This design was run with a modified .lib file in place of the original IHP SG13G2 PDK's. Gate delays, capacitances and power were changed (see the excerpt below), so these are not the results of the original IHP SG13G2. The PDK's .lef, .gds and wire RC files are unchanged.

$ cat src/rtl/cam_pattern_gen_pkg.sv
// Shared definitions for the camera test-pattern generator: FSM state
// encoding, pattern codes, RGB565 colour constants and coordinate width.
package cam_pkg;

    // Width of the internal x/y/phase counters.
    localparam int COORD_W = 16;

    typedef enum logic [2:0] {
        ST_IDLE   = 3'd0,
        ST_VSYNC  = 3'd1,
        ST_VBLANK = 3'd2,
        ST_LINE   = 3'd3,
        ST_HBLANK = 3'd4,
        ST_DONE   = 3'd5
    } cam_state_e;

    localparam logic [2:0] PAT_VEDGE = 3'd0;
    localparam logic [2:0] PAT_HEDGE = 3'd1;
    localparam logic [2:0] PAT_CHECK = 3'd2;
    localparam logic [2:0] PAT_RAMP  = 3'd3;
    localparam logic [2:0] PAT_SOLID = 3'd4;

    localparam logic [15:0] BLACK       = 16'h0000;
    localparam logic [15:0] WHITE       = 16'hFFFF;
    localparam logic [15:0] SOLID_COLOR = 16'hA5A5;

    // Two-level pixel: white when the selector is set, black otherwise.
    function automatic logic [15:0] bw_pixel(input logic white);
        return white ? WHITE : BLACK;
    endfunction

endpackage

$ cat src/rtl/cam_pattern_rom.sv
// Combinational pattern lookup: maps (pattern, x, y) to an RGB565 pixel.
// The parent registers the result so it lines up with href.
module cam_pattern_rom
    import cam_pkg::*;
#(
    parameter int IMG_WIDTH  = 640,
    parameter int IMG_HEIGHT = 480
) (
    input  logic [2:0]         pattern,
    input  logic [COORD_W-1:0] x,
    input  logic [COORD_W-1:0] y,
    output logic [15:0]        pixel
);

    localparam logic [COORD_W-1:0] X_HALF = COORD_W'(IMG_WIDTH / 2);
    localparam logic [COORD_W-1:0] Y_HALF = COORD_W'(IMG_HEIGHT / 2);

    // Pattern decode; unused codes produce black.
    always_comb begin
        pixel = BLACK;
        case (pattern)
            PAT_VEDGE: pixel = bw_pixel(x >= X_HALF);
            PAT_HEDGE: pixel = bw_pixel(y >= Y_HALF);
            PAT_CHECK: pixel = bw_pixel(x[3] ^ y[3]);
            PAT_RAMP:  pixel = {x[7:3], x[7:2], x[7:3]};
            PAT_SOLID: pixel = SOLID_COLOR;
            default:   pixel = BLACK;
        endcase
    end

endmodule

$ cat src/rtl/cam_pattern_gen.sv
// DVP-style camera test-pattern generator (vsync/href/pixel_out).
// Optional feature: define CAM_PATTERN_CHECKSUM_EN to add the frame_sum
// output, a modulo-2^16 sum of all active pixels of the last frame.
// Blanking parameters (VSYNC_LEN, V_BLANK, H_BLANK) are assumed >= 1.
module cam_pattern_gen
    import cam_pkg::*;
#(
    parameter int IMG_WIDTH  = 640,
    parameter int IMG_HEIGHT = 480,
    parameter int H_BLANK    = 2,
    parameter int VSYNC_LEN  = 2,
    parameter int V_BLANK    = 4
) (
    input  logic        clk,
    input  logic        rst_n,
    input  logic        enable,
    input  logic        start,
    input  logic        continuous,
    input  logic [2:0]  pattern_sel,
    output logic        vsync,
    output logic        href,
    output logic [15:0] pixel_out,
    output logic        busy,
    output logic        frame_done,
`ifdef CAM_PATTERN_CHECKSUM_EN
    output logic [15:0] frame_sum,
`endif
    output logic [7:0]  frame_cnt
);

    localparam logic [COORD_W-1:0] X_LAST  = COORD_W'(IMG_WIDTH - 1);
    localparam logic [COORD_W-1:0] Y_LAST  = COORD_W'(IMG_HEIGHT - 1);
    localparam logic [COORD_W-1:0] VS_LAST = COORD_W'(VSYNC_LEN - 1);
    localparam logic [COORD_W-1:0] VB_LAST = COORD_W'(V_BLANK - 1);
    localparam logic [COORD_W-1:0] HB_LAST = COORD_W'(H_BLANK - 1);

    cam_state_e         state_r;
    logic [COORD_W-1:0] cnt_r;
    logic [COORD_W-1:0] x_r;
    logic [COORD_W-1:0] y_r;
    logic [2:0]         pat_r;
    logic               vsync_r;
    logic               href_r;
    logic [15:0]        pixel_r;
    logic               busy_r;
    logic               done_r;
    logic [7:0]         fcnt_r;

    logic               start_frame_s;
    logic [COORD_W-1:0] rom_x_s;
    logic [COORD_W-1:0] rom_y_s;
    logic [15:0]        rom_pix_s;

    // A new frame may begin only from IDLE or straight out of DONE.
    always_comb begin
        start_frame_s = 1'b0;
        if (state_r == ST_IDLE) begin
            start_frame_s = enable && (start || continuous);
        end else if (state_r == ST_DONE) begin
            start_frame_s = enable && continuous;
        end else begin
            start_frame_s = 1'b0;
        end
    end

    // Coordinate of the pixel that will be on the output next cycle, so the
    // registered pixel lines up with the registered href.
    always_comb begin
        rom_x_s = {COORD_W{1'b0}};
        rom_y_s = y_r;
        if (state_r == ST_LINE) begin
            rom_x_s = x_r + 16'd1;
        end else begin
            rom_x_s = {COORD_W{1'b0}};
        end
        if (state_r == ST_HBLANK) begin
            rom_y_s = y_r + 16'd1;
        end else begin
            rom_y_s = y_r;
        end
    end

    cam_pattern_rom #(
        .IMG_WIDTH  (IMG_WIDTH),
        .IMG_HEIGHT (IMG_HEIGHT)
    ) u_rom (
        .pattern (pat_r),
        .x       (rom_x_s),
        .y       (rom_y_s),
        .pixel   (rom_pix_s)
    );

    // Frame sequencer with all video outputs registered alongside the state.
    always_ff @(posedge clk or negedge rst_n) begin
        if (!rst_n) begin
            state_r <= ST_IDLE;
            cnt_r   <= {COORD_W{1'b0}};
            x_r     <= {COORD_W{1'b0}};
            y_r     <= {COORD_W{1'b0}};
            pat_r   <= 3'd0;
            vsync_r <= 1'b0;
            href_r  <= 1'b0;
            pixel_r <= BLACK;
            busy_r  <= 1'b0;
            done_r  <= 1'b0;
            fcnt_r  <= 8'd0;
        end else begin
            case (state_r)
                ST_IDLE, ST_DONE: begin
                    done_r <= 1'b0;
                    if (start_frame_s) begin
                        state_r <= ST_VSYNC;
                        pat_r   <= pattern_sel;
                        cnt_r   <= {COORD_W{1'b0}};
                        x_r     <= {COORD_W{1'b0}};
                        y_r     <= {COORD_W{1'b0}};
                        vsync_r <= 1'b1;
                        busy_r  <= 1'b1;
                    end else begin
                        state_r <= ST_IDLE;
                        busy_r  <= 1'b0;
                    end
                end
                ST_VSYNC: begin
                    if (cnt_r == VS_LAST) begin
                        state_r <= ST_VBLANK;
                        cnt_r   <= {COORD_W{1'b0}};
                        vsync_r <= 1'b0;
                    end else begin
                        cnt_r <= cnt_r + 16'd1;
                    end
                end
                ST_VBLANK: begin
                    if (cnt_r == VB_LAST) begin
                        state_r <= ST_LINE;
                        x_r     <= {COORD_W{1'b0}};
                        href_r  <= 1'b1;
                        pixel_r <= rom_pix_s;
                    end else begin
                        cnt_r <= cnt_r + 16'd1;
                    end
                end
                ST_LINE: begin
                    if (x_r == X_LAST) begin
                        state_r <= ST_HBLANK;
                        cnt_r   <= {COORD_W{1'b0}};
                        href_r  <= 1'b0;
                        pixel_r <= BLACK;
                    end else begin
                        x_r     <= x_r + 16'd1;
                        pixel_r <= rom_pix_s;
                    end
                end
                ST_HBLANK: begin
                    if (cnt_r != HB_LAST) begin
                        cnt_r <= cnt_r + 16'd1;
                    end else if (y_r == Y_LAST) begin
                        state_r <= ST_DONE;
                        done_r  <= 1'b1;
                        fcnt_r  <= fcnt_r + 8'd1;
                    end else begin
                        state_r <= ST_LINE;
                        y_r     <= y_r + 16'd1;
                        x_r     <= {COORD_W{1'b0}};
                        href_r  <= 1'b1;
                        pixel_r <= rom_pix_s;
                    end
                end
                default: begin
                    state_r <= ST_IDLE;
                    vsync_r <= 1'b0;
                    href_r  <= 1'b0;
                    pixel_r <= BLACK;
                    busy_r  <= 1'b0;
                    done_r  <= 1'b0;
                end
            endcase
        end
    end

`ifdef CAM_PATTERN_CHECKSUM_EN
    logic [15:0] sum_r;

    // Running sum of every active pixel; restarts as the next frame begins.
    always_ff @(posedge clk or negedge rst_n) begin
        if (!rst_n) begin
            sum_r <= 16'h0000;
        end else if (start_frame_s) begin
            sum_r <= 16'h0000;
        end else if (href_r) begin
            sum_r <= sum_r + pixel_r;
        end
    end

    assign frame_sum = sum_r;
`else
    // Default build: no checksum port and no accumulator.
`endif

    assign vsync      = vsync_r;
    assign href       = href_r;
    assign pixel_out  = pixel_r;
    assign busy       = busy_r;
    assign frame_done = done_r;
    assign frame_cnt  = fcnt_r;

endmodule

$ cat config.mk
export PLATFORM = ihp-sg13g2
export DESIGN_NAME = cam_pattern_gen
export DESIGN_NICKNAME = d
export VERILOG_FILES = /design/src/rtl/cam_pattern_gen_pkg.sv /design/src/rtl/cam_pattern_rom.sv /design/src/rtl/cam_pattern_gen.sv
export SDC_FILE = /design/constraint.sdc
export NUM_CORES = 1
export LEC_CHECK = 0
export BUFFER_PORTS_ARGS = -buffer_cell sg13g2_buf_2
export CAP_MARGIN = 25
export CORE_UTILIZATION = 30
export DETAILED_ROUTE_END_ITERATION = 10
export GPL_ROUTABILITY_DRIVEN = 0
export LIB_FILES = /design/modified/sg13g2_stdcell_typ_1p20V_25C.lib
export MAX_ROUTING_LAYER = Metal4
export RECOVER_POWER = 25
export SYNTH_ARGS = -nofsm -noshare
export SYNTH_HDL_FRONTEND = slang
export SYNTH_SLANG_ARGS = --single-unit
$ cat constraint.sdc
create_clock -name clk -period 4.1 [get_ports clk]
set_input_delay 0.615 -clock clk [delete_from_list [all_inputs] [get_ports clk]]
set_output_delay 0.615 -clock clk [all_outputs]
set_load 0.02 [all_outputs]
$ cat ihp-sg13g2_excerpts/config.mk
# Excerpt of ihp-sg13g2/config.mk
# A value set with ?= is a default, which the design's own settings replace.
export DONT_USE_CELLS += \
sg13g2_lgcp_1 \
sg13g2_sighold \
sg13g2_slgcp_1 \
sg13g2_dfrbp_2
export IO_PLACER_V ?= Metal2
export IO_PLACER_H ?= Metal3
export CORE_MARGIN ?= 17.5
export PLACE_DENSITY ?= 0.65
export MIN_ROUTING_LAYER    ?= Metal2
export MAX_ROUTING_LAYER    ?= Metal5
$ cat ihp-sg13g2_excerpts/tech.lef
# Excerpt of ihp-sg13g2/lef/sg13g2_tech.lef
LAYER Metal2
  TYPE ROUTING ;
  DIRECTION VERTICAL ;
  PITCH 0.48 ;
  WIDTH 0.20 ;
END Metal2
LAYER Metal3
  TYPE ROUTING ;
  DIRECTION HORIZONTAL ;
  PITCH 0.42 ;
  WIDTH 0.20 ;
END Metal3
LAYER Metal4
  TYPE ROUTING ;
  DIRECTION VERTICAL ;
  PITCH 0.48 ;
  WIDTH 0.20 ;
END Metal4
LAYER Metal5
  TYPE ROUTING ;
  DIRECTION HORIZONTAL ;
  PITCH 0.42 ;
  WIDTH 0.20 ;
END Metal5
# Excerpt of ihp-sg13g2/lef/sg13g2_stdcell.lef
SITE CoreSite
  CLASS CORE ;
  SIZE 0.48 BY 3.78 ;
END CoreSite
$ cat ihp-sg13g2_excerpts/setRC.tcl
# Excerpt of ihp-sg13g2/setRC.tcl
# Resistance in kohm and capacitance in pF, per um of wire. Final timing uses extracted values instead.
set_layer_rc -layer Metal2 -resistance 2.53519E-03 -capacitance 1.69121E-04
set_layer_rc -layer Metal3 -resistance 1.54329E-03 -capacitance 1.82832E-04
set_layer_rc -layer Metal4 -resistance 6.31424E-04 -capacitance 1.66454E-04
set_layer_rc -layer Metal5 -resistance 6.84051E-04 -capacitance 8.57431E-05
set_wire_rc -signal -resistance 2.07259E-03 -capacitance 1.73072E-04
set_wire_rc -clock -resistance 2.48603E-03 -capacitance 1.44812E-04
$ cat ihp-sg13g2_excerpts/modified/cells.lib
/* modified .lib: these are not the original PDK's values */
/* Excerpt of the modified library that the flow read. Cells: for some kinds of gate, the type with
   the most total area after synthesis (run 1). Some cells of the worst setup path after layout (run
   1) are included. Delay tables are given for some arcs of that path, cut to the rows and columns
   near its slews and loads. The other tables are samples, cut to their first index points. Other
   cells, attributes and tables are omitted. */
/* /design/modified/sg13g2_stdcell_typ_1p20V_25C.lib (modified) */
library (sg13g2_stdcell_typ_1p20V_25C) {
  delay_model : table_lookup;
  capacitive_load_unit (1,pf);
  leakage_power_unit : "1pW";
  time_unit : "1ns";
  voltage_unit : "1V";
  nom_voltage : 1.2;
  power_lut_template (POWER_7x7ds1) {
    variable_1 : input_transition_time;
    variable_2 : total_output_net_capacitance;
  }
  lu_table_template (TIMING_DELAY_7x7ds1) {
    variable_1 : input_net_transition;
    variable_2 : total_output_net_capacitance;
  }
  power_lut_template (passive_POWER_7x1ds1) {
    variable_1 : input_transition_time;
  }
  cell (sg13g2_a21oi_1) {
    area : 9.072;
    cell_leakage_power : 92.7264;
    pin (Y) {
      direction : "output";
      function : "!((A1*A2)+B1)";
      timing () {
        related_pin : "A1";
        timing_sense : negative_unate;
        timing_type : combinational;
        cell_fall (TIMING_DELAY_7x7ds1) {
          index_1 ("0.0966, 0.174, 0.3294");
          index_2 ("0.001, 0.0234, 0.039");
          values ( \
            "0.0425522, 0.109298, 0.149352", \
            "0.0538571, 0.132206, 0.174489", \
            "0.0695175, 0.168486, 0.217736" \
          );
        }
      }
    }
    pin (A1) {
      direction : "input";
      capacitance : 0.00210974;
    }
    pin (A2) {
      direction : "input";
      capacitance : 0.00213464;
    }
    pin (B1) {
      direction : "input";
      capacitance : 0.0020148;
    }
  }
  cell (sg13g2_and3_1) {
    area : 12.7008;
    cell_leakage_power : 65.9979;
    pin (X) {
      direction : "output";
      function : "(A*B*C)";
      timing () {
        related_pin : "A";
        timing_sense : positive_unate;
        timing_type : combinational;
        cell_rise (TIMING_DELAY_7x7ds1) {
          index_1 ("0.0186, 0.0966");
          index_2 ("0.001, 0.0234");
          values ( \
            "0.0899004, 0.165508", \
            "0.1217, 0.197818" \
          );
        }
      }
    }
    pin (A) {
      direction : "input";
      capacitance : 0.00190179;
    }
    pin (B) {
      direction : "input";
      capacitance : 0.00188581;
    }
    pin (C) {
      direction : "input";
      capacitance : 0.00189186;
    }
  }
  cell (sg13g2_buf_1) {
    area : 7.2576;
    pin (X) {
      direction : "output";
      function : "A";
      timing () {
        related_pin : "A";
        timing_sense : positive_unate;
        timing_type : combinational;
        cell_rise (TIMING_DELAY_7x7ds1) {
          index_1 ("0.0186, 0.0966, 0.174");
          index_2 ("0.001, 0.0234, 0.039");
          values ( \
            "0.0397607, 0.092252, 0.127113", \
            "0.0663794, 0.119382, 0.1543", \
            "0.0830304, 0.136623, 0.171474" \
          );
        }
      }
    }
    pin (A) {
      direction : "input";
      capacitance : 0.00160701;
    }
  }
  cell (sg13g2_buf_8) {
    area : 23.5872;
    cell_leakage_power : 471.029;
    pin (X) {
      direction : "output";
      function : "A";
    }
    pin (A) {
      direction : "input";
      capacitance : 0.0060817;
    }
  }
  cell (sg13g2_dfrbpq_1) {
    area : 48.9888;
    cell_leakage_power : 454.359;
    pin (Q) {
      direction : "output";
      function : "IQ";
      timing () {
        related_pin : "CLK";
        timing_sense : non_unate;
        timing_type : rising_edge;
        cell_rise (TIMING_DELAY_7x7ds1) {
          index_1 ("0.0186, 0.0966");
          index_2 ("0.001, 0.0234");
          values ( \
            "0.14537, 0.206047", \
            "0.180311, 0.241523" \
          );
        }
      }
    }
    pin (CLK) {
      direction : "input";
      capacitance : 0.00188338;
      internal_power () {
        rise_power (passive_POWER_7x1ds1) {
          index_1 ("0.0186, 0.0966");
          values ( \
            "0.0133666, 0.0128992" \
          );
        }
      }
    }
    pin (D) {
      direction : "input";
      capacitance : 0.000965342;
    }
    pin (RESET_B) {
      direction : "input";
      capacitance : 0.00345893;
    }
    ff (IQ,IQN) {
      clear : "RESET_B'";
      clocked_on : "CLK";
      next_state : "D";
    }
  }
  cell (sg13g2_inv_1) {
    area : 5.4432;
    cell_leakage_power : 32.1316;
    pin (Y) {
      direction : "output";
      function : "!(A)";
      timing () {
        related_pin : "A";
        timing_sense : negative_unate;
        timing_type : combinational;
        cell_rise (TIMING_DELAY_7x7ds1) {
          index_1 ("0.0186, 0.0966");
          index_2 ("0.001, 0.0234");
          values ( \
            "0.0168631, 0.0696155", \
            "0.0326634, 0.104451" \
          );
        }
      }
    }
    pin (A) {
      direction : "input";
      capacitance : 0.00235131;
    }
  }
  cell (sg13g2_mux2_1) {
    area : 18.144;
    cell_leakage_power : 197.071;
    pin (X) {
      direction : "output";
      function : "(!S*A0)+(S*A1)";
      timing () {
        related_pin : "A0";
        timing_sense : positive_unate;
        timing_type : combinational;
        cell_rise (TIMING_DELAY_7x7ds1) {
          index_1 ("0.0186, 0.0966");
          index_2 ("0.001, 0.0234");
          values ( \
            "0.0513233, 0.0972002", \
            "0.0743939, 0.120487" \
          );
        }
      }
    }
    pin (A0) {
      direction : "input";
      capacitance : 0.00186297;
    }
    pin (A1) {
      direction : "input";
      capacitance : 0.00193269;
    }
    pin (S) {
      direction : "input";
      capacitance : 0.00338371;
    }
  }
  cell (sg13g2_nand2_1) {
    area : 7.2576;
    cell_leakage_power : 35.7481;
    pin (Y) {
      direction : "output";
      function : "!(A*B)";
      internal_power () {
        related_pin : "B";
        rise_power (POWER_7x7ds1) {
          index_1 ("0.0186, 0.0966");
          index_2 ("0.001, 0.0234, 0.039");
          values ( \
            "0.00186061, 0.00200133, 0.00197779", \
            "0.0017151, 0.00187149, 0.00187645" \
          );
        }
      }
    }
    pin (A) {
      direction : "input";
      capacitance : 0.00190471;
    }
    pin (B) {
      direction : "input";
      capacitance : 0.00196556;
    }
  }
  cell (sg13g2_nand4_1) {
    area : 10.8864;
    pin (Y) {
      direction : "output";
      function : "!(A*B*C*D)";
      timing () {
        related_pin : "B";
        timing_sense : negative_unate;
        timing_type : combinational;
        cell_fall (TIMING_DELAY_7x7ds1) {
          index_1 ("0.0186, 0.0966");
          index_2 ("0.0234, 0.039, 0.0648");
          values ( \
            "0.137059, 0.204343, 0.315647", \
            "0.154674, 0.222287, 0.334009" \
          );
        }
      }
    }
    pin (A) {
      direction : "input";
      capacitance : 0.00189488;
    }
    pin (B) {
      direction : "input";
      capacitance : 0.00198682;
    }
    pin (C) {
      direction : "input";
      capacitance : 0.00199919;
    }
    pin (D) {
      direction : "input";
      capacitance : 0.00197956;
    }
  }
  cell (sg13g2_nor2_1) {
    area : 7.2576;
    cell_leakage_power : 53.071;
    pin (Y) {
      direction : "output";
      function : "!(A+B)";
      timing () {
        related_pin : "A";
        timing_sense : negative_unate;
        timing_type : combinational;
        cell_rise (TIMING_DELAY_7x7ds1) {
          index_1 ("0.0186, 0.0966, 0.174");
          index_2 ("0.0234, 0.039, 0.0648");
          values ( \
            "0.174646, 0.265323, 0.414988", \
            "0.20608, 0.297062, 0.447333", \
            "0.233508, 0.32565, 0.476019" \
          );
        }
      }
    }
    pin (A) {
      direction : "input";
      capacitance : 0.00218929;
    }
    pin (B) {
      direction : "input";
      capacitance : 0.00210172;
    }
  }
  cell (sg13g2_o21ai_1) {
    area : 9.072;
    cell_leakage_power : 54.4552;
    pin (Y) {
      direction : "output";
      function : "!((A1+A2)*B1)";
      timing () {
        related_pin : "A1";
        timing_sense : negative_unate;
        timing_type : combinational;
        cell_rise (TIMING_DELAY_7x7ds1) {
          index_1 ("0.0186, 0.0966, 0.174");
          index_2 ("0.001, 0.0234");
          values ( \
            "0.0380997, 0.127467", \
            "0.0543485, 0.145938", \
            "0.0649139, 0.161746" \
          );
        }
      }
      internal_power () {
        related_pin : "B1";
        rise_power (POWER_7x7ds1) {
          index_1 ("0.0186, 0.0966");
          index_2 ("0.001, 0.0234, 0.039");
          values ( \
            "0.00134639, 0.00175468, 0.00174862", \
            "0.00122446, 0.00156704, 0.00159802" \
          );
        }
      }
    }
    pin (A1) {
      direction : "input";
      capacitance : 0.00333783;
    }
    pin (A2) {
      direction : "input";
      capacitance : 0.00330719;
    }
    pin (B1) {
      direction : "input";
      capacitance : 0.00317753;
    }
  }
  cell (sg13g2_or2_1) {
    area : 9.072;
    cell_leakage_power : 56.2985;
    pin (X) {
      direction : "output";
      function : "(A+B)";
    }
    pin (A) {
      direction : "input";
      capacitance : 0.00192563;
    }
    pin (B) {
      direction : "input";
      capacitance : 0.00179175;
    }
  }
  cell (sg13g2_or3_1) {
    area : 12.7008;
    pin (X) {
      direction : "output";
      function : "(A+B+C)";
      timing () {
        related_pin : "A";
        timing_sense : positive_unate;
        timing_type : combinational;
        cell_fall (TIMING_DELAY_7x7ds1) {
          index_1 ("0.0966, 0.174");
          index_2 ("0.001, 0.0234, 0.039");
          values ( \
            "0.135977, 0.199811, 0.232307", \
            "0.152003, 0.216843, 0.249371" \
          );
        }
      }
    }
    pin (A) {
      direction : "input";
      capacitance : 0.0020235;
    }
    pin (B) {
      direction : "input";
      capacitance : 0.00197155;
    }
    pin (C) {
      direction : "input";
      capacitance : 0.0018744;
    }
  }
  cell (sg13g2_or4_2) {
    area : 16.3296;
    pin (X) {
      direction : "output";
      function : "(A+B+C+D)";
      timing () {
        related_pin : "B";
        timing_sense : positive_unate;
        timing_type : combinational;
        cell_rise (TIMING_DELAY_7x7ds1) {
          index_1 ("0.0186, 0.0966, 0.174");
          index_2 ("0.001, 0.0468");
          values ( \
            "0.0650614, 0.128159", \
            "0.102637, 0.166251", \
            "0.129587, 0.194797" \
          );
        }
      }
    }
    pin (A) {
      direction : "input";
      capacitance : 0.00200298;
    }
    pin (B) {
      direction : "input";
      capacitance : 0.0019462;
    }
    pin (C) {
      direction : "input";
      capacitance : 0.00192153;
    }
    pin (D) {
      direction : "input";
      capacitance : 0.00185489;
    }
  }
  cell (sg13g2_xnor2_1) {
    area : 14.5152;
    cell_leakage_power : 81.8021;
    pin (Y) {
      direction : "output";
      function : "!(A^B)";
      timing () {
        related_pin : "A";
        timing_sense : non_unate;
        timing_type : combinational;
        cell_rise (TIMING_DELAY_7x7ds1) {
          index_1 ("0.0186, 0.0966, 0.174");
          index_2 ("0.001, 0.0234, 0.039");
          values ( \
            "0.0331816, 0.113713, 0.168572", \
            "0.0499821, 0.133336, 0.188416", \
            "0.0604188, 0.150284, 0.20584" \
          );
        }
      }
    }
    pin (A) {
      direction : "input";
      capacitance : 0.00387904;
    }
    pin (B) {
      direction : "input";
      capacitance : 0.00351093;
    }
  }
}
Results with the modified .lib:
-- Word level (Yosys, flattened, before mapping)
Index checks and enable logic that the tools add are counted.
- bits in registers: 82
- output and inout bits: 28
- word-level logic and storage cells: 116
- add/sub/neg operators: 4
- order comparisons: 2
- eq/ne operators: 24
- mux-type cells: 47
- bitwise logic cells: 5
- reductions and logical operators: 23
- operator list (operator ; number):
    16-bit two-way mux ; 20
    16-bit one-hot mux with 5 select lines ; 2
    16-bit one-hot mux with 4 select lines ; 2
    16-bit by 1-bit adder with 16-bit output, second input constant ; 3
    16-bit one-hot mux with 2 select lines ; 1
    16-bit by 1-bit == test with 1-bit output, second input constant ; 1
    16-bit by 10-bit == test with 1-bit output, second input constant ; 1
    16-bit by 2-bit == test with 1-bit output, second input constant ; 1
    16-bit by 9-bit == test with 1-bit output, second input constant ; 1
    16-bit by 8-bit greater-or-equal comparator with 1-bit output, second input constant ; 1
    16-bit by 9-bit greater-or-equal comparator with 1-bit output, second input constant ; 1
    16-bit by 1-bit != test with 1-bit output, second input constant ; 1
    3-bit two-way mux ; 5
    3-bit one-hot mux with 5 select lines ; 1
    2-bit != test, second input constant ; 7
    3-bit by 2-bit == test with 1-bit output, second input constant ; 4
    1-bit two-way mux ; 12
    4-bit AND reduction ; 3
    5-bit AND reduction ; 2
    3-bit == test, second input constant ; 3
    3-bit AND reduction ; 3
    3-bit OR reduction ; 3
    8-bit by 1-bit adder with 8-bit output, second input constant ; 1
    3-bit by 1-bit == test with 1-bit output, second input constant ; 2
    16 further kinds ; 24

-- Longest topological paths before layout
Gate-level depths: netlist (run 1).
- depth in word-level cells: 8
- mapped depth: 14
- depth with buffers taken out: 8

-- Modules after synthesis
From an unflattened synthesis (run 1), not the netlist that was laid out.
- cell total of the unflattened synthesis: 655
- area, all modules: 9434.7 um2
- by module, submodules not included (module ; instances ; cells an instance ; area each (um2) ; seq. area each (um2)):
    cam_pattern_gen ; 1 ; 600 ; 8939.4 ; 4017.1
    cam_pattern_rom ; 1 ; 55 ; 495.3 ; 0.0

-- Worst setup path after synthesis (run 1)
Ideal clock, no wire load.
- kind: input-to-reg
- start: in enable
- end: reg x_r[7]
- arrival: 1313 ps
- data required time: 3991 ps
- slack: 2678 ps
- cell stages on the path: 10
- path through: a21o_1 -> a22oi_1 -> or3_1 -> buf_2 -> nor2_1 -> or4_2 -> buf_4 -> buf_4 -> o21ai_1 -> o21ai_1
- word-level cells in the longest chain between the ends: 5
- elaborated cells between the ends (all ways): 6
- those cells by class: eq/ne: 1; mux: 2; reduce/logical: 3
- ends and longest elaborated chain (what ; RTL line ; source):
    start, declared ; cam_pattern_gen.sv:16 ; input logic enable,
    1-bit logical AND ; cam_pattern_gen.sv:60 ; start_frame_s = enable && continuous;
    1-bit two-way mux ; cam_pattern_gen.sv:59 ; end else if (state_r == ST_DONE) begin
    1-bit two-way mux (*) ; cam_pattern_gen.sv:57 ; if (state_r == ST_IDLE) begin
    2-bit != test (no source line) (*) ; - ;
    6-bit AND reduction (no source line) (*) ; - ;
    end signal, assigned ; cam_pattern_gen.sv:98 ; x_r <= {COORD_W{1'b0}};
    end signal, assigned ; cam_pattern_gen.sv:115 ; x_r <= {COORD_W{1'b0}};
    end signal, assigned ; cam_pattern_gen.sv:136 ; x_r <= {COORD_W{1'b0}};
    end, declared ; cam_pattern_gen.sv:39 ; logic [COORD_W-1:0] x_r;
Mark *: on every way between the ends. The rest lies on a longest branch, timed or not.
A chain may end at the register's enable or synchronous reset.

-- Worst setup path in the final report (run 1)
- start: reg x_r[1]
- end: reg x_r[3]
- word-level cells in the longest chain between the ends: 3
- elaborated cells between the ends (all ways): 6
- those cells by class: add/sub: 1; eq/ne: 2; mux: 2; reduce/logical: 1
- ends and longest elaborated chain (what ; RTL line):
    16-bit by 1-bit adder with 16-bit output / 16-bit by 10-bit == test with 1-bit output (equally long branches) ; cam_pattern_gen.sv:150, cam_pattern_gen.sv:144
    16-bit two-way mux / 2-bit != test (equally long branches) ; -
    16-bit one-hot mux with 4 select lines / 6-bit AND reduction (equally long branches) ; -
Parallel ways exist; a longest one is shown, timed or not. The select of a mux whose other input is x is not followed.

-- The excerpt's cells in the synthesized netlist (run 1)
- cells by type (library cell ; number ; total area (um2)):
    dfrbpq_1 ; 75 ; 3674.2
    o21ai_1 ; 90 ; 816.5
    nand2_1 ; 54 ; 391.9
    nor2_1 ; 54 ; 391.9
    buf_8 ; 14 ; 330.2
    buf_1 ; 42 ; 304.8
    a21oi_1 ; 31 ; 281.2
    xnor2_1 ; 14 ; 203.2
    and3_1 ; 9 ; 114.3
    inv_1 ; 19 ; 103.4
    nand4_1 ; 8 ; 87.1
    mux2_1 ; 4 ; 72.6
    or2_1 ; 7 ; 63.5
    or3_1 ; 2 ; 25.4
    or4_2 ; 1 ; 16.3
    types not in the excerpt (21) ; 141 ; 1525.6
    all cells ; 565 ; 8402.2

-- Worst setup path after layout (run 1), arc by arc
Extracted parasitics: loads include the wires, and delays are computed at the effective capacitance, not at the whole load.
- kind: reg-to-reg
- launch clock arrival: 0.1987 ns
- arc by arc (library cell ; arc ; edge in and out ; input wire delay (ns) ; input transition (ns) ; output load (pF) ; arc delay (ns)):
    dfrbpq_1 ; CLK->Q ; rise->rise ; 0.0000 ; 0.0179 ; 0.0191 ; 0.1940
    nand4_1 ; B->Y ; rise->fall ; 0.0002 ; 0.0791 ; 0.0254 ; 0.1592
    nor2_1 ; A->Y ; fall->rise ; 0.0001 ; 0.1650 ; 0.0292 ; 0.2645
    a21oi_1 ; A1->Y ; rise->fall ; 0.0004 ; 0.2585 ; 0.0294 ; 0.1695
    or3_1 ; A->X ; fall->fall ; 0.0002 ; 0.1338 ; 0.0058 ; 0.1575
    nor2_1 ; B->Y ; fall->rise ; 0.0000 ; 0.0356 ; 0.0138 ; 0.1190
    or4_2 ; B->X ; rise->rise ; 0.0001 ; 0.1351 ; 0.0198 ; 0.1423
    buf_1 ; A->X ; rise->rise ; 0.0002 ; 0.0474 ; 0.0329 ; 0.1230
    buf_1 ; A->X ; rise->rise ; 0.0009 ; 0.1118 ; 0.0261 ; 0.1285
    a21o_1 ; A2->X ; rise->rise ; 0.0001 ; 0.0901 ; 0.0023 ; 0.0740
- arrival: 1.7324 ns
- data required time: 4.1869 ns
- slack: 2.4545 ns

Results with the modified .lib:
==> impl_metrics.py, run 1 <==
metrics = {
    "worst_setup_path": {
        "cp-end-kind": "flip-flop",
        "required_ns": 4.19,
        "cp_max_fo": 8,
        "setup.worst_path.start_class": "flip-flop",
        "timing.critical_path.arrival_ns": 1.73,
        "critical_path_class": "flip-flop to flip-flop",
    },
    "global_route": {
        "grt.total_usage": 0.0661,
        "grt-ovfl-total": 0,
        "grt_pass1_vias": 3756,
        "grt_max_degree": 17,
        "grt_pass1_wl_um": 23100,
        "antenna_found_initial": 0,
    },
    "cts": {
        "htree_levels": 4,
        "clock_latency_ns": 0.20,
        "cts_tree": "done",
        "cts.sinks": 75,
        "cts_setup_buffers": 0,
        "clk_path_buf_depth": 2,
        "cts-root-buf": "buf_8",
        "clk_pin_slew_worst_paths_ns": 0.02,
        "cts_resized": 0,
        "postCtsHoldBufs": 0,
        "numCtsBuffers": 17,
    },
    "logic_synthesis": {
        "ys_warn_count": 1,
        "syn-num-nets": 573,
        "synthesis.area_um2": 8400,
        "synth_top_area_frac": 0.437,
        "synth_largest_area_cell": "dfrbpq_1",
        "synth-seq-cells": 75,
        "avgSynthCellArea_um2": 14.9,
        "ys_types": 36,
        "ys_seq_area_frac": 0.437,
        "synth_area_leaders": "dfrbpq_1, o21ai_1, nand2_1",
        "netlist_instances": 565,
    },
    "final_layout": {
        "n_antenna_cell": 0,
        "ff_latch_area_um2": 3670,
        "nNetsFinal": 588,
        "synthToLayoutAreaGrowth_pct": 6.31,
        "nFillCells": 1775,
        "drive_above_1_share": 0.111,
        "multiInputGateArea_um2": 3780,
        "final_common_cell": "o21ai_1",
        "utilization": 0.329,
        "final_cell_mix": "o21ai_1, dfrbpq_1, nor2_1, nand2_1",
    },
    "job": {
        "maxCapViolCount": 0,
    },
    "floorplanning": {
        "pin_count": 36,
        "die_w_um": 202,
        "tap_cells": 0,
        "num_rows": 43,
        "die-area_um2": 40900,
        "fp.dieH_um": 202,
        "initial_core_util": 0.309,
        "core_um2": 27200,
    },
    "placement": {
        "post-place-ws_ns": 2.42,
        "place_hpwl_um": 10500,
        "port_buffers": 35,
    },
    "timing": {
        "max_slew_margin": 0.855,
        "min_period_ns": 1.65,
        "drv_fanout": 1,
        "finalHoldViolCount": 0,
        "setup_violations": 0,
        "drv_slew": 0,
        "tightestPinTransition_ns": 0.364,
        "final.setup.worst_slack_ns": 2.45,
        "fin_skew_ns": 0.00884,
        "fin_tns_setup_ns": 0,
        "fin_crit_sh": 0.401,
        "max_freq_ghz": 0.608,
        "rsz0062_at_grt": "false",
    },
    "status": {
        "status": "finished, violations left",
        "violations": "fanout limit",
    },
    "detailed_routing": {
        "drt-pass1-iter-count": 4,
        "wl_um": 14000,
        "drt_iter0_drc": 177,
        "vias": 3780,
        "top_layer": "Metal4",
        "wl_metal2_um": 7670,
        "wl_metal3_um": 6110,
        "wire_per_inst_um": 24.1,
        "wl_metal4_um": 258,
        "route.detailed.drc": 0,
        "vias_per_cell": 6.48,
        "drtAntennaViolNets": 0,
    },
    "min_path": {
        "hp-class": "flip-flop to flip-flop",
    },
    "pwr": {
        "ir_drop_uv": 2610,
        "power_w": 0.00215,
        "p_leak_nw": 658,
        "power_density_nw_per_um2": 241,
    },
}
[through the flow]
stage / cell area (um2) / std cells / hold slack (ns)
detailed placement: 8140 / 561 / 0.219
global route: 8930 / 583 / 0.230
finish: 8930 / 583 / 0.220
global placement: 8140 / 561 / 0.217
floorplan: 8400 / 565 / 0.224
CTS: 8940 / 583 / 0.224
[state kept, by name (all words and copies together) (netlist names)]
name,cells
href,1
pixel_out,9
vsync,1
pat_r,3
x_r,16
busy,1
y_r,16
frame_done,1
cnt_r,16
frame_cnt,8
state_r,3
[report_power, final]
group | internal, W | switching, W | total (W)
Sequential | 0.00114 | 0 | 0.00114
Combinational | 0.00000480 | 0.00000883 | 0.0000137
Clock | 0.000805 | 0.000192 | 0.000998
Total | 0.00195 | 0.000201 | 0.00215
[cells by family after synthesis]
group                     Yosys count  share of synthesized area
AOI/OAI and AO/OA                 142                      0.162
xor gates and xnor gates           21                     0.0363
buffers and inverters              95                      0.113
DFF                                75                      0.437
muxes                               4                    0.00864
and+or+nand+nor                   228                      0.243
[routing by layer]
metal   vias to the layer above  track usage
Metal5                        -            -
Metal4                        0            0
Metal3                       60       0.0728
Metal2                     1728        0.124
Metal1                     1992            -
[layout make-up]
cell class | instances | area share
Multi-Input combinational cell | 395 | 0.423
Clock buffer | 22 | 0.0890
Inverter | 20 | 0.0124
Sequential cell | 75 | 0.411
Timing Repair Buffer | 71 | 0.0644
[worst max-delay path, cell delays in order (launching register included)]
cell	delay, ns
dfrbpq_1	0.19
nand4_1	0.16
nor2_1	0.26
a21oi_1	0.17
or3_1	0.16
nor2_1	0.12
or4_2	0.14
buf_1	0.12
buf_1	0.13
a21o_1	0.07
[Yosys cell counts]
master and instances:
dfrbpq_1 75, nand4_1 8, inv_1 19, and2_2 1, nor2b_1 3, nand2b_1 15, buf_4 6, nor3_1 10
nor4_1 9, a21oi_1 31, mux2_1 4, or4_2 1, xnor2_1 14, nand2_1 54, inv_2 1, nand3_1 28
nor2_2 2, nand3b_1 2, and2_1 12, a221oi_1 4, nor4_2 2, a21o_1 10, a22oi_1 7, buf_1 42
or3_2 1, and3_1 9, buf_8 14, o21ai_1 90, or4_1 1, xor2_1 7, and4_1 5, nor3_2 2
or3_1 2, buf_2 13, nor2_1 54, or2_1 7
[path summary, 6_finish.rpt]
check	from	end	slack, ns	cells past startpoint
setup / recovery	x_r[1]	x_r[3]	2.45	9
hold / removal	pixel_out[7]	pixel_out[7]	0.22	2
setup reg to reg	x_r[1]	x_r[3]	2.45	9
hold reg to reg	pixel_out[7]	pixel_out[7]	0.22	2
max in group asynchronous	rst_n	y_r[8]	2.87	5
min in group asynchronous	rst_n	x_r[1]	0.66	1
Note: power is estimated with default switching activity, not from simulation.
==> inputs of run 2 (changes only) <==
ABC_AREA = 1   (was unset)
clock period = 1.35 ns   (was 4.1 ns; I/O delays follow)
Results with the modified .lib:
==> run 2 against run 1 <==
The run still ends with fanout limit unresolved. Clock power rose to 3.0 times the previous value. Flip-flop and latch count is the same. Largest power group unchanged. Cell count is 12% higher. Global-route usage decreased by 0.091 points.
==> impl_metrics.py, run 2 <==
metrics = {
    "cts": {
        "cts_tree": "done",
        "numCtsBuffers": 17,
        "clk_path_buf_depth": 2,
        "cts_setup_buffers": 0,
        "clock_latency_ns": 0.20,
        "clk_pin_slew_worst_paths_ns": 0.02,
        "cts.sinks": 75,
        "cts-root-buf": "buf_8",
        "cts_resized": 0,
        "postCtsHoldBufs": 0,
        "htree_levels": 4,
    },
    "global_route": {
        "grt_max_degree": 17,
        "antenna_found_initial": 0,
        "grt-ovfl-total": 0,
        "grt.total_usage": 0.0652,
        "grt_pass1_vias": 3836,
        "grt_pass1_wl_um": 22000,
    },
    "placement": {
        "port_buffers": 35,
        "place_hpwl_um": 10700,
        "dp_cells": 630,
    },
    "detailed_routing": {
        "vias_per_cell": 5.81,
        "wire_per_inst_um": 20.7,
        "drtAntennaViolNets": 0,
        "wl_um": 13500,
        "drt-pass1-iter-count": 5,
        "vias": 3789,
        "drt_iter0_drc": 152,
        "route.detailed.drc": 0,
    },
    "floorplanning": {
        "num_rows": 43,
        "fp.dieH_um": 200,
        "die-area_um2": 39800,
        "pin_count": 36,
        "initial_core_util": 0.305,
        "core_um2": 26700,
        "die_w_um": 200,
        "tap_cells": 0,
    },
    "final_layout": {
        "nNetsFinal": 657,
        "synthToLayoutAreaGrowth_pct": 11.4,
        "final_common_cell": "nand2_1",
        "final_cell_mix": "nand2_1, inv_1, dfrbpq_1, o21ai_1, nand3_1",
        "top_regs": "cnt_r x16, x_r x16, y_r x16",
        "stdcell_count": 652,
        "n_antenna_cell": 0,
        "drive_above_1_share": 0.137,
        "nFillCells": 1767,
    },
    "timing": {
        "finalHoldViolCount": 0,
        "setup_violations": 0,
        "min_period_ns": 1.14,
        "fin_skew_ns": 0.0121,
        "rsz0062_at_grt": "false",
        "max_slew_margin": 0.913,
        "drv_fanout": 1,
        "fin_crit_sh": 0.841,
        "fin_tns_setup_ns": 0,
        "drv_slew": 0,
        "tightestPinTransition_ns": 0.218,
        "max_freq_ghz": 0.881,
    },
    "logic_synthesis": {
        "synth_area_leaders": "dfrbpq_1, nand2_1, inv_1",
        "ys_warn_count": 1,
        "syn-num-nets": 602,
        "synth_mux_area_frac": 0,
        "synthSimpleGateAreaFrac": 0.275,
        "ys_seq_area_frac": 0.452,
        "synth-seq-cells": 75,
        "synth_largest_area_cell": "dfrbpq_1",
        "synth_compound_area_frac": 0.108,
        "synthesis.area_um2": 8130,
        "synth_comb_area_leader": "simple AND/OR/NAND/NOR gates",
        "synthTopCellsByCount": "nand2_1, inv_1, dfrbpq_1",
        "synth_xor_area_frac": 0.0304,
        "synth_top_area_frac": 0.452,
        "avgSynthCellArea_um2": 13.7,
        "synth_most_common_cell": "nand2_1",
        "netlist_instances": 594,
        "synth-main-ff-cell": "dfrbpq_1",
        "ys_types": 31,
    },
    "worst_setup_path": {
        "timing.critical_path.arrival_ns": 1.23,
        "cp_max_fo": 7,
        "cp-end-kind": "flip-flop",
        "setup.worst_path.start_class": "flip-flop",
        "critical_path_class": "flip-flop to flip-flop",
        "required_ns": 1.45,
        "rrSetupSlack_ns": 0.21,
        "r2r_cells": 19,
    },
    "pwr": {
        "swShare": 0.0911,
        "p_comb_frac": 0.006,
        "p_leak_nw": 633,
        "clkPwrFrac": 0.456,
        "p_switching_w": 0.000604,
        "seqPwrFrac": 0.538,
        "power_density_nw_per_um2": 733,
        "p_int_w": 0.00603,
        "ir_drop_uv": 15800,
    },
    "min_path": {
        "holdPathStages": 3,
        "hp-class": "input port to flip-flop",
    },
    "status": {
        "status": "finished, violations left",
        "violations": "fanout limit",
    },
    "job": {
        "maxCapViolCount": 0,
    },
}
==> run 2: routing by layer <==
metal | global-route usage | wire (um)
Metal2 | 0.114 | 7290
Metal3 | 0.0782 | 6050
Metal4 | 0 | 185
Metal5 | - | 0
==> run 2: worst paths after layout <==
| kind | end | start |
|---|---|---|
| max | pixel_out[0] | y_r[0] |
| min | pat_r[2] | pattern_sel[2] |
| max reg2reg | pixel_out[0] | y_r[0] |
| min reg2reg | pixel_out[4] | pixel_out[4] |
| max in group asynchronous | cnt_r[12] | rst_n |
| min in group asynchronous | x_r[13] | rst_n |
==> run 2: logic make-up after synthesis <==
family          count (synthesis)
simple gates                  260
flops                          75
buf+inv                       149
compound gates                 93
xor+xnor                       17
==> run 2: worst max-delay path, stage by stage, from the launching register on <==
cell,delay [ns]
dfrbpq_1,0.19
nand3_1,0.05
inv_2,0.03
nand4_1,0.07
inv_1,0.03
nand4_1,0.09
inv_2,0.04
nand4_1,0.08
inv_2,0.03
nand3_1,0.04
nand3_1,0.03
nand2_2,0.02
inv_2,0.02
nand3_1,0.06
a21oi_2,0.08
nand4_1,0.07
nand2_2,0.03
nand2_2,0.02
nand2_2,0.01
nand2_2,0.02
==> run 2: metrics by stage <==
| step | power (W) | util | hold slack (ns) | setup slack (ns) | instance area, um2 |
|---|---|---|---|---|---|
| 2_1_floorplan | 0.00359 | - | 0.211 | 0.387 | 8130 |
| 6_report | 0.00663 | 0.339 | 0.118 | 0.215 | 9050 |
| 4_1_cts | 0.00669 | 0.339 | 0.101 | 0.208 | 9050 |
| 3_5_place_dp | 0.00363 | 0.310 | 0.219 | 0.202 | 8260 |
| 3_3_place_gp | 0.00363 | 0.310 | 0.216 | 0.212 | 8260 |
| 5_1_grt | 0.00677 | 0.339 | 0.0993 | 0.0837 | 9050 |
==> run 2: power groups by stage <==
| stage | Combinational (W) | Clock [W] | Sequential (W) |
|---|---|---|---|
| final | 0.0000405 | 0.00302 | 0.00357 |
| after global routing | 0.0000460 | 0.00316 | 0.00357 |
| after CTS | 0.0000427 | 0.00307 | 0.00357 |
| after detailed placement | 0.0000428 | 0 | 0.00359 |
| after global placement | 0.0000430 | 0 | 0.00359 |
| after floorplan | 0.00000127 | 0 | 0.00359 |
==> run 2: cell type report <==
| type | instances | area, um2 | share of cell area |
|---|---|---|---|
| Sequential cell | 75 | 3670 | 0.406 |
| Timing Repair Buffer | 66 | 543 | 0.0599 |
| Inverter | 119 | 677 | 0.0748 |
| Multi-Input combinational cell | 370 | 3360 | 0.372 |
| Clock buffer | 22 | 795 | 0.0878 |
